### config.mk
export PLATFORM = ihp-sg13g2
export DESIGN_NAME = ram_sp_clr_flat
export DESIGN_NICKNAME = d
export VERILOG_FILES = /design/src/rtl/ram_sp_clr_if.sv /design/src/rtl/ram_sp_clr.sv /design/src/flat_wrapper.sv
export SDC_FILE = /design/constraint.sdc
export NUM_CORES = 1
export LEC_CHECK = 0
export ABC_AREA = 1
export ABC_CLOCK_PERIOD_IN_PS = 2000
export BUFFER_PORTS_ARGS = -buffer_cell sg13g2_buf_1
export CORE_ASPECT_RATIO = 0.75
export CORE_MARGIN = 17
export CORE_UTILIZATION = 63
export CTS_CLUSTER_DIAMETER = 150
export CTS_CLUSTER_SIZE = 5
export DETAILED_ROUTE_END_ITERATION = 8
export GPL_TIMING_DRIVEN = 1
export PLACE_DENSITY = 0.87
export RECOVER_POWER = 100
export SETUP_SLACK_MARGIN = 0.5
export SYNTH_ARGS = -nofsm -noshare
export SYNTH_HDL_FRONTEND = slang
export SYNTH_SLANG_ARGS = --single-unit
export TNS_END_PERCENT = 1
### constraint.sdc
create_clock -name clk -period 2 [get_ports clk]
set_clock_uncertainty 0.1 [all_clocks]
set_input_delay 0.3 -clock clk [delete_from_list [all_inputs] [get_ports clk]]
set_output_delay 0.3 -clock clk [all_outputs]
set_load 0.01 [all_outputs]
### src/rtl/ram_sp_clr_if.sv
// Request/response bundle for the single-port scratch RAM with clear sequencing.
// The master drives read/write requests; the slave returns data, strobes and status.
interface ram_sp_clr_if #(
  parameter int DATA_W = 8,
  parameter int ADDR_W = 8
);
  logic              rd_en;
  logic [ADDR_W-1:0] rd_addr;
  logic [DATA_W-1:0] rd_data;
  logic              rd_valid;
  logic              wr_en;
  logic [ADDR_W-1:0] wr_addr;
  logic [DATA_W-1:0] wr_data;
  logic              wr_ack;
  logic              err;
  logic              busy;

  modport master (
    output rd_en, rd_addr, wr_en, wr_addr, wr_data,
    input  rd_data, rd_valid, wr_ack, err, busy
  );

  modport slave (
    input  rd_en, rd_addr, wr_en, wr_addr, wr_data,
    output rd_data, rd_valid, wr_ack, err, busy
  );
endinterface

### src/rtl/ram_sp_clr.sv
// Parametrised scratch RAM that zeroes itself one word per cycle after reset.
// Define RAM_BYPASS_EN to forward same-address writes to the read port (write-first).
module ram_sp_clr #(
  parameter int DATA_W = 8,
  parameter int ADDR_W = 8,
  parameter int DEPTH  = 128
) (
  input logic         clk,
  input logic         reset,
  ram_sp_clr_if.slave bus
);
  localparam int                IDX_W    = (DEPTH > 1) ? $clog2(DEPTH) : 1;
  localparam logic [ADDR_W:0]   DEPTH_X  = (ADDR_W + 1)'(DEPTH);
  localparam logic [ADDR_W-1:0] CLR_LAST = ADDR_W'(DEPTH - 1);

  typedef enum logic {CLEAR, RUN} state_t;

  state_t            state_reg, state_next;
  logic [ADDR_W-1:0] clr_addr_reg, clr_addr_next;

  logic clearing, running;
  logic rd_oob, wr_oob;
  logic mem_we;
  logic [IDX_W-1:0]  mem_waddr, rd_idx;
  logic [DATA_W-1:0] mem_wdata;

  logic [DATA_W-1:0] mem [0:DEPTH-1];

  logic [DATA_W-1:0] rd_data_reg;
  logic              rd_valid_reg, wr_ack_reg, err_reg;

  // State register
  always_ff @(posedge clk) begin
    if (reset) begin
      state_reg    <= CLEAR;
      clr_addr_reg <= '0;
    end else begin
      state_reg    <= state_next;
      clr_addr_reg <= clr_addr_next;
    end
  end

  // Next-state logic: clr_addr stops at the last word instead of wrapping
  always_comb begin
    state_next    = state_reg;
    clr_addr_next = clr_addr_reg;
    case (state_reg)
      CLEAR: begin
        if (clr_addr_reg == CLR_LAST) state_next = RUN;
        else clr_addr_next = clr_addr_reg + 1'b1;
      end
      RUN:     state_next = RUN;
      default: state_next = CLEAR;
    endcase
  end

  // Output decode
  always_comb begin
    clearing = 1'b0;
    running  = 1'b0;
    case (state_reg)
      CLEAR:   clearing = 1'b1;
      RUN:     running  = 1'b1;
      default: clearing = 1'b1;
    endcase
  end

  assign rd_oob = {1'b0, bus.rd_addr} >= DEPTH_X;
  assign wr_oob = {1'b0, bus.wr_addr} >= DEPTH_X;
  assign rd_idx = IDX_W'(bus.rd_addr);

  // The clear sequence and user writes share one write port
  always_comb begin
    mem_we    = 1'b0;
    mem_waddr = IDX_W'(bus.wr_addr);
    mem_wdata = bus.wr_data;
    if (!reset) begin
      if (clearing) begin
        mem_we    = 1'b1;
        mem_waddr = IDX_W'(clr_addr_reg);
        mem_wdata = '0;
      end else if (bus.wr_en && !wr_oob) begin
        mem_we = 1'b1;
      end
    end
  end

  always_ff @(posedge clk) begin
    if (mem_we) mem[mem_waddr] <= mem_wdata;
  end

`ifdef RAM_BYPASS_EN
  logic wr_hit;
  assign wr_hit = bus.wr_en && (bus.wr_addr == bus.rd_addr);
`endif

  always_ff @(posedge clk) begin
    if (reset) begin
      rd_data_reg <= '0;
    end else if (running && bus.rd_en) begin
      if (rd_oob)
        rd_data_reg <= '0;
`ifdef RAM_BYPASS_EN
      else if (wr_hit)
        rd_data_reg <= bus.wr_data;
`endif
      else
        rd_data_reg <= mem[rd_idx];
    end
  end

  always_ff @(posedge clk) begin
    if (reset) begin
      rd_valid_reg <= 1'b0;
      wr_ack_reg   <= 1'b0;
      err_reg      <= 1'b0;
    end else begin
      rd_valid_reg <= running && bus.rd_en;
      wr_ack_reg   <= running && bus.wr_en;
      err_reg      <= running && ((bus.rd_en && rd_oob) || (bus.wr_en && wr_oob));
    end
  end

  assign bus.rd_data  = rd_data_reg;
  assign bus.rd_valid = rd_valid_reg;
  assign bus.wr_ack   = wr_ack_reg;
  assign bus.err      = err_reg;
  assign bus.busy     = clearing;
endmodule

### src/flat_wrapper.sv
// flat-port wrapper written by rule: the top's interface ports become plain ports
module ram_sp_clr_flat 
#(
  parameter int DATA_W = 8,
  parameter int ADDR_W = 8,
  parameter int DEPTH  = 128
)
  (clk, reset, bus_rd_en, bus_rd_addr, bus_wr_en, bus_wr_addr, bus_wr_data, bus_rd_data, bus_rd_valid, bus_wr_ack, bus_err, bus_busy);
  ram_sp_clr_if #(.DATA_W(DATA_W), .ADDR_W(ADDR_W)) bus_i ();
  input logic clk;
  input logic reset;
  input wire logic [$bits(bus_i.rd_en)-1:0] bus_rd_en;
  input wire logic [$bits(bus_i.rd_addr)-1:0] bus_rd_addr;
  input wire logic [$bits(bus_i.wr_en)-1:0] bus_wr_en;
  input wire logic [$bits(bus_i.wr_addr)-1:0] bus_wr_addr;
  input wire logic [$bits(bus_i.wr_data)-1:0] bus_wr_data;
  output wire logic [$bits(bus_i.rd_data)-1:0] bus_rd_data;
  output wire logic [$bits(bus_i.rd_valid)-1:0] bus_rd_valid;
  output wire logic [$bits(bus_i.wr_ack)-1:0] bus_wr_ack;
  output wire logic [$bits(bus_i.err)-1:0] bus_err;
  output wire logic [$bits(bus_i.busy)-1:0] bus_busy;
  assign bus_i.rd_en = bus_rd_en;
  assign bus_i.rd_addr = bus_rd_addr;
  assign bus_i.wr_en = bus_wr_en;
  assign bus_i.wr_addr = bus_wr_addr;
  assign bus_i.wr_data = bus_wr_data;
  assign bus_rd_data = bus_i.rd_data;
  assign bus_rd_valid = bus_i.rd_valid;
  assign bus_wr_ack = bus_i.wr_ack;
  assign bus_err = bus_i.err;
  assign bus_busy = bus_i.busy;
  ram_sp_clr #(.DATA_W(DATA_W), .ADDR_W(ADDR_W), .DEPTH(DEPTH)) u_core (.clk(clk), .reset(reset), .bus(bus_i));
endmodule
==> results of run 1 <==
==> worst max-delay path by stage <==
stage	startpoint	to	slack (ns)	cells past startpoint
floorplan	reset	u_core.mem[89][7]	0.44	13
global placement	bus_rd_addr[0]	u_core.bus.rd_data[1]	-0.30	14
detailed placement	bus_rd_addr[2]	u_core.bus.rd_data[6]	-0.35	18
CTS	u_core.state_reg	u_core.mem[27][7]	0.25	10
global route	u_core.state_reg	u_core.mem[27][4]	-0.07	13
finish	bus_rd_addr[2]	u_core.bus.rd_data[6]	-0.05	17
==> cell families (layout without fill, tap and decap cells) <==
group                  count (synthesis)  after routing
other                                  1           1045
AOI/OAI and AO/OA                   1321           1321
buffers and inverters                906           1722
and+or+nand+nor                     2978           2978
DFF                                 1044           1044
==> stage by stage <==
stage / setup TNS, ns / cells
floorplan: 0 / 7293
global placement: -1.35 / 7732
detailed placement: -3.55 / 7740
CTS: 0 / 8073
global route: -0.0934 / 8110
finish: -0.0513 / 8110
==> what timing repair did <==
action,in CTS,in global routing
hold endpoints to repair,4,0
pin swaps,44,51
resized for setup,133,65
setup buffers,54,36
setup endpoints to repair,1038,1039
hold buffers,5,0
==> per-layer routing <==
metal   up-vias  GRT usage (%)
Metal4      423           5.53
Metal3     7100           28.8
Metal5        -          0.226
Metal2    27300           46.9
Metal1    23900              -
==> synth_stat cells (all sizes together) <==
master and number:
nand2 1704, o21ai 1136, dfrbpq 1044, nand3 661, buf 646, nand2b 309, inv 260, a21oi 182
nor2 167, nand3b 93, nor3 23, nor2b 18, a21o 2, and2 2, a221oi 1, nand4 1
tiehi 1
==> final cells by class <==
type / instances / area [um^2] / share of cell area, %
flip-flops and latches: 1044 / 51100 / 41.5
multi-input cells: 4299 / 36600 / 29.7
repair buffers: 1188 / 14000 / 11.4
clock buffers: 273 / 12400 / 10.1
tie cells: 1044 / 7580 / 6.15
inverters: 260 / 1450 / 1.18
clock inverters: 1 / 5.44 / 0.00442
diodes: 1 / 5.44 / 0.00442
==> power by group through the flow <==
stage	Clock [mW]	Combinational (mW)	Sequential [mW]
floorplan	0	2.37	30.4
global placement	0	3.40	30.5
detailed placement	0	3.54	30.6
CTS	27.8	3.85	30.4
global route	29.0	4.62	30.5
finish	28.5	4.41	30.5
==> worst min-delay path, stage by stage <==
cell	delay, ns
buf_1	0.06
nand2_2	0.05
buf_8	0.11
o21ai_1	0.07
==> results.cfg, run 1 <==
[global_routing]
antenna_found_initial = 1
grt_max_degree = 17
grt_pass1_vias = 53700
grt-ovfl-total = 0
grt_pass1_wl_mm = 435
grtUsageTotal_pct = 19.8

[worst_setup_path]
cp_slowest_cell = nand3_1
crit_required_ns = 2.19
path_cells = buf_8 -> buf_16 -> inv_8 -> buf_4 -> buf_2 -> buf_8 -> nand2_1 -> nand3_1 -> nand3_1 -> nand3_1 -> nand3_1 -> buf_4 -> nand2_1 -> nand2_2 -> nand3_1 -> nand3_1 -> a21oi_2
cp.buffers_inverters = 7
r2r-end = u_core.mem[27][4]
end_kind = flop
regToRegSetupSlack_ns = 0
path_max_fanout = 8
r2r_cells = 12
slowest_delay_ns = 0.20
cp_common_cell = nand3_1
cp.arrival_ns = 2.24
cp-start-kind = primary input
r2r_start = u_core.state_reg
crit_type = primary input to flop
path_delay_family = simple AND/OR/NAND/NOR gates

[clock_tree]
cts_tree = done
clock-root-buffer = buf_16
h-tree-depth = 5
numClockSinks = 1044
clk_latency_ns = 0.44
clk_pin_slew_ns = 0.03
cts_buffers = 258
cts_max_path_buffers = 4

[layout]
finalCoreUtilization_pct = 77.6
drive_gt1_share_pct = 13.2
layout_common_cells = nand2_1 (1575), o21ai_1 (1136), dfrbpq_1 (1044), tiehi (1044), nand3_1 (661)
final_area_mm2 = 0.123
nets = 8123
area_delta_synth_final_pct = 22.3
final_common_cell = nand2_1
final.fill_count = 5115
largest_register_ffs = 1024

[power_and_ir_drop]
comb_power_share_pct = 7.0
finalPower_mw = 63.4
peakVddDrop_v = 0.0243
p_leak_nw = 3460
p_sw_share_pct = 19.2
p_per_area_mw_per_mm2 = 515
p_int_mw = 51.3
power.switching_mw = 12.2
clkPwrFrac_pct = 45.0
seq_power_share_pct = 48.1

[yosys]
synth_comb_area_leader = simple AND/OR/NAND/NOR gates
synth_seq_cells = 1044
yosysSeqAreaShare_pct = 50.8
synth_area_mm2 = 0.101
synth_compound_area_share_pct = 11.9
synthTopCellsByArea = dfrbpq_1 (51%), nand2_1 (12%), o21ai_1 (10%)
synth_top_area_share_pct = 50.8
ys_warn_count = 1
synth.area.mux_share_pct = 0
avgSynthCellArea_um2 = 16.1
synth_xor_area_share_pct = 0
synthSimpleGateAreaFrac_pct = 24.3
yosys.area.top_type = dfrbpq_1
synth_cells = 6250
synth.distinct_cells = 28

[routing]
totalWireLength_mm = 316
drt_pass1_iterations = 6
wl_metal3_mm = 124
drt_iter0_markers = 8005
highest_layer = Metal5
drc = 0
ant_nets = 0
vias = 58700
viasPerCell = 7.23
wl_metal4_mm = 61.3
wl_metal2_mm = 127
wl_per_cell_um = 39.0

[timing]
rsz0062_at_grt = true
finalCritPeriodShare_pct = 103
max_freq_mhz = 488
setup_ws_ns = -0.0501
relSlewSlack_pct = 86.2
drv_slew = 0
final.min_clock_period_ns = 2.05
whs_ns = 0.103
tightest_slew_ns = 0.346
hold_viol = 0
drv_fanout = 1
setup_viol = 2

[hold_path]
hold_start = bus_wr_data[6]
min_to = u_core.mem[33][6]
hold_class = primary input to flop
min_path_cells = 4

[placed_design]
port-buffer-count = 39
placed_area_mm2 = 0.109
place.gp.congestion = 0.501
dp_hpwl_mm = 168
dpl_worst_slack_ns = -0.354

[run_status]
status = finished, violations left
violations = max-fanout violations, negative setup slack

[floorplan]
core-area_mm2 = 0.159
start_util_pct = 63.5
die-height_um = 380
taps = 0
rows = 91
dieArea_mm2 = 0.188
die_w_um = 496
num_io_pins = 40

[flow_run]
maxCapViolations = 0
No activity file was read; power rests on OpenSTA's default activity.
==> run 2: changes to the inputs <==
ABC_CLOCK_PERIOD_IN_PS = 2300   (was 2000)
CORE_ASPECT_RATIO = not set   (was 0.75)
clock period = 2.3 ns   (was 2 ns; I/O delays follow)
==> run 2 against run 1 <==
Effect of this change: highest routed layer unchanged; the run ends with max-fanout violations unresolved; first-iteration DRC count is 29% lower; register-to-register slack gained 0.25 ns; combinational power decreased by 27%; critical path type unchanged; non-clock buffer count decreased by 149.
==> results.cfg, run 2 (synthesized netlist as in run 1, its figures left out) <==
[floorplan]
taps = 0
die_w_um = 434
die-height_um = 434
dieArea_mm2 = 0.188
core-area_mm2 = 0.159
start_util_pct = 63.5
num_io_pins = 40
rows = 105

[routing]
wl_metal3_mm = 98.7
drt_pass1_iterations = 5
wl_metal4_mm = 37.3
wl_metal2_mm = 117
vias = 53300
wl_per_cell_um = 31.9
drc = 0
drt_iter0_markers = 5708
ant_nets = 0
totalWireLength_mm = 254
viasPerCell = 6.69

[power_and_ir_drop]
p_sw_share_pct = 17.9
seq_power_share_pct = 49.1
p_leak_nw = 3520
clkPwrFrac_pct = 45.0
p_int_mw = 44.3
finalPower_mw = 54.0
p_per_area_mw_per_mm2 = 456
power.switching_mw = 9.64
peakVddDrop_v = 0.0163
comb_power_share_pct = 6.0

[layout]
layout_common_cells = nand2_1 (1674), o21ai_1 (1136), dfrbpq_1 (1044), tiehi (1044), buf_1 (774)
diodes = 0
drive_gt1_share_pct = 7.49
final_common_cell = nand2_1
final.fill_count = 5927
largest_register_ffs = 1024
area_delta_synth_final_pct = 17.4
nets = 7974
final_area_mm2 = 0.118

[worst_setup_path]
slowest_delay_ns = 0.20
cp_common_cell = nand3_1
cp.buffers_inverters = 5
r2r_start = u_core.state_reg
cp.arrival_ns = 2.26
worstSetupEndpoint = u_core.bus.rd_data[0]
end_kind = flop
path_cells = buf_1 -> buf_16 -> buf_2 -> buf_2 -> buf_1 -> nor2_1 -> nand3b_1 -> nand3_1 -> nand3_1 -> nand3_1 -> nand3_1 -> nand3_1 -> nand3_1 -> a21oi_1
r2r-end = u_core.mem[5][0]
cp_slowest_cell = nand3_1
path_max_fanout = 8
crit_required_ns = 2.49
path_delay_family = simple AND/OR/NAND/NOR gates
cp-start-kind = primary input
crit_cells = 14
crit_type = primary input to flop
r2r_cells = 11
crit_start = bus_rd_addr[2]
regToRegSetupSlack_ns = 0.25

[clock_tree]
clock-root-buffer = buf_16
cts_buffers = 258
numClockSinks = 1044
h-tree-depth = 5
cts_tree = done
cts_max_path_buffers = 4
clk_latency_ns = 0.43
clk_pin_slew_ns = 0.03

[placed_design]
placed_area_mm2 = 0.105
place.gp.congestion = 0.522
dpl_worst_slack_ns = -0.00991
dp_hpwl_mm = 160
port-buffer-count = 39

[run_status]
violations = max-fanout violations
status = finished, violations left

[global_routing]
grt-ovfl-total = 0
grt_pass1_vias = 48300
grtUsageTotal_pct = 16.2
antenna_found_initial = 0
grt_max_degree = 17
grt_pass1_wl_mm = 363

[timing]
tightest_slew_ns = 0.573
whs_ns = 0.153
rsz0062_at_grt = true
final.min_clock_period_ns = 2.06
hold_viol = 0
setup_viol = 0
relSlewSlack_pct = 77.1
drv_fanout = 1
drv_slew = 0
max_freq_mhz = 485
finalCritPeriodShare_pct = 89.7
setup_ws_ns = 0.237

[hold_path]
hold_class = primary input to flop

[flow_run]
maxCapViolations = 0
## run 2: cell types whose count changed in the layout (fill, tap and decap cells not counted), moves of 9 or more
| cell | before | now |
|---|---|---|
| nand2_1 | 1575 | 1674 |
| nor2_1 | 143 | 152 |
| buf_8 | 178 | 78 |
| nand2_2 | 129 | 30 |
| buf_4 | 158 | 43 |
| nor2_2 | 24 | 15 |
| buf_16 | 295 | 276 |
| buf_1 | 567 | 774 |
| buf_2 | 258 | 136 |
## run 2: metal layers
metal	vias to the layer above	share of wire (%)	global-route usage (%)
Metal4	99	15	3.14
Metal1	23600	-	-
Metal2	24900	46	40.9
Metal5	-	0.38	0
Metal3	4669	39	22.9
## run 2: timing repair
item | in CTS | in global routing
pin swaps | 8 | 30
gates resized for setup | 21 | 168
hold endpoints to repair | 6 | 0
hold buffers | 5 | 0
setup buffers | 17 | 47
endpoints found under the setup margin | 865 | 984
## run 2: power by group through the flow
stage	Combinational (mW)	Clock [mW]	Sequential (mW)
finish	3.21	24.3	26.5
global route	3.46	24.9	26.5
global placement	2.70	0	26.5
floorplan	2.06	0	26.4
CTS	2.96	24.0	26.4
detailed placement	2.80	0	26.6
## run 2: worst min-delay path by stage
| stage | end | cells past startpoint | slack (ns) | startpoint |
|---|---|---|---|---|
| global route | u_core.mem[82][2] | 4 | 0.06 | bus_wr_data[2] |
| finish | u_core.mem[81][2] | 4 | 0.15 | bus_wr_data[2] |
| global placement | u_core.mem[91][7] | 2 | 0.17 | u_core.mem[91][7] |
| floorplan | u_core.clr_addr_reg[7] | 2 | 0.16 | u_core.clr_addr_reg[7] |
| CTS | u_core.mem[81][2] | 4 | 0.06 | bus_wr_data[2] |
| detailed placement | u_core.mem[17][7] | 2 | 0.18 | u_core.mem[17][7] |
## run 2: worst min-delay path: cells and delay by family
family	cells	cell delay [ns]
buffers and inverters	2	0.16
and+or+nand+nor	1	0.06
AOI/OAI and AO/OA	1	0.07
## run 2: stage by stage
step | cells | setup TNS [ns] | utilization, %
final | 7960 | 0 | 74.6
after global routing | 7960 | 0 | 74.6
after CTS | 7913 | 0 | 74.3
after detailed placement | 7617 | -0.00991 | 66.2
after global placement | 7617 | 0 | 66.2
after floorplan | 7293 | 0 | -
## run 2: area by class of cell
cell class | instances | area [um^2] | area share, %
flip-flops and latches | 1044 | 51100 | 43.2
multi-input cells | 4299 | 36200 | 30.6
clock buffers | 273 | 12400 | 10.5
repair buffers | 1039 | 9530 | 8.06
tie cells | 1044 | 7580 | 6.41
inverters | 260 | 1440 | 1.22
clock inverters | 1 | 5.44 | 0.00460
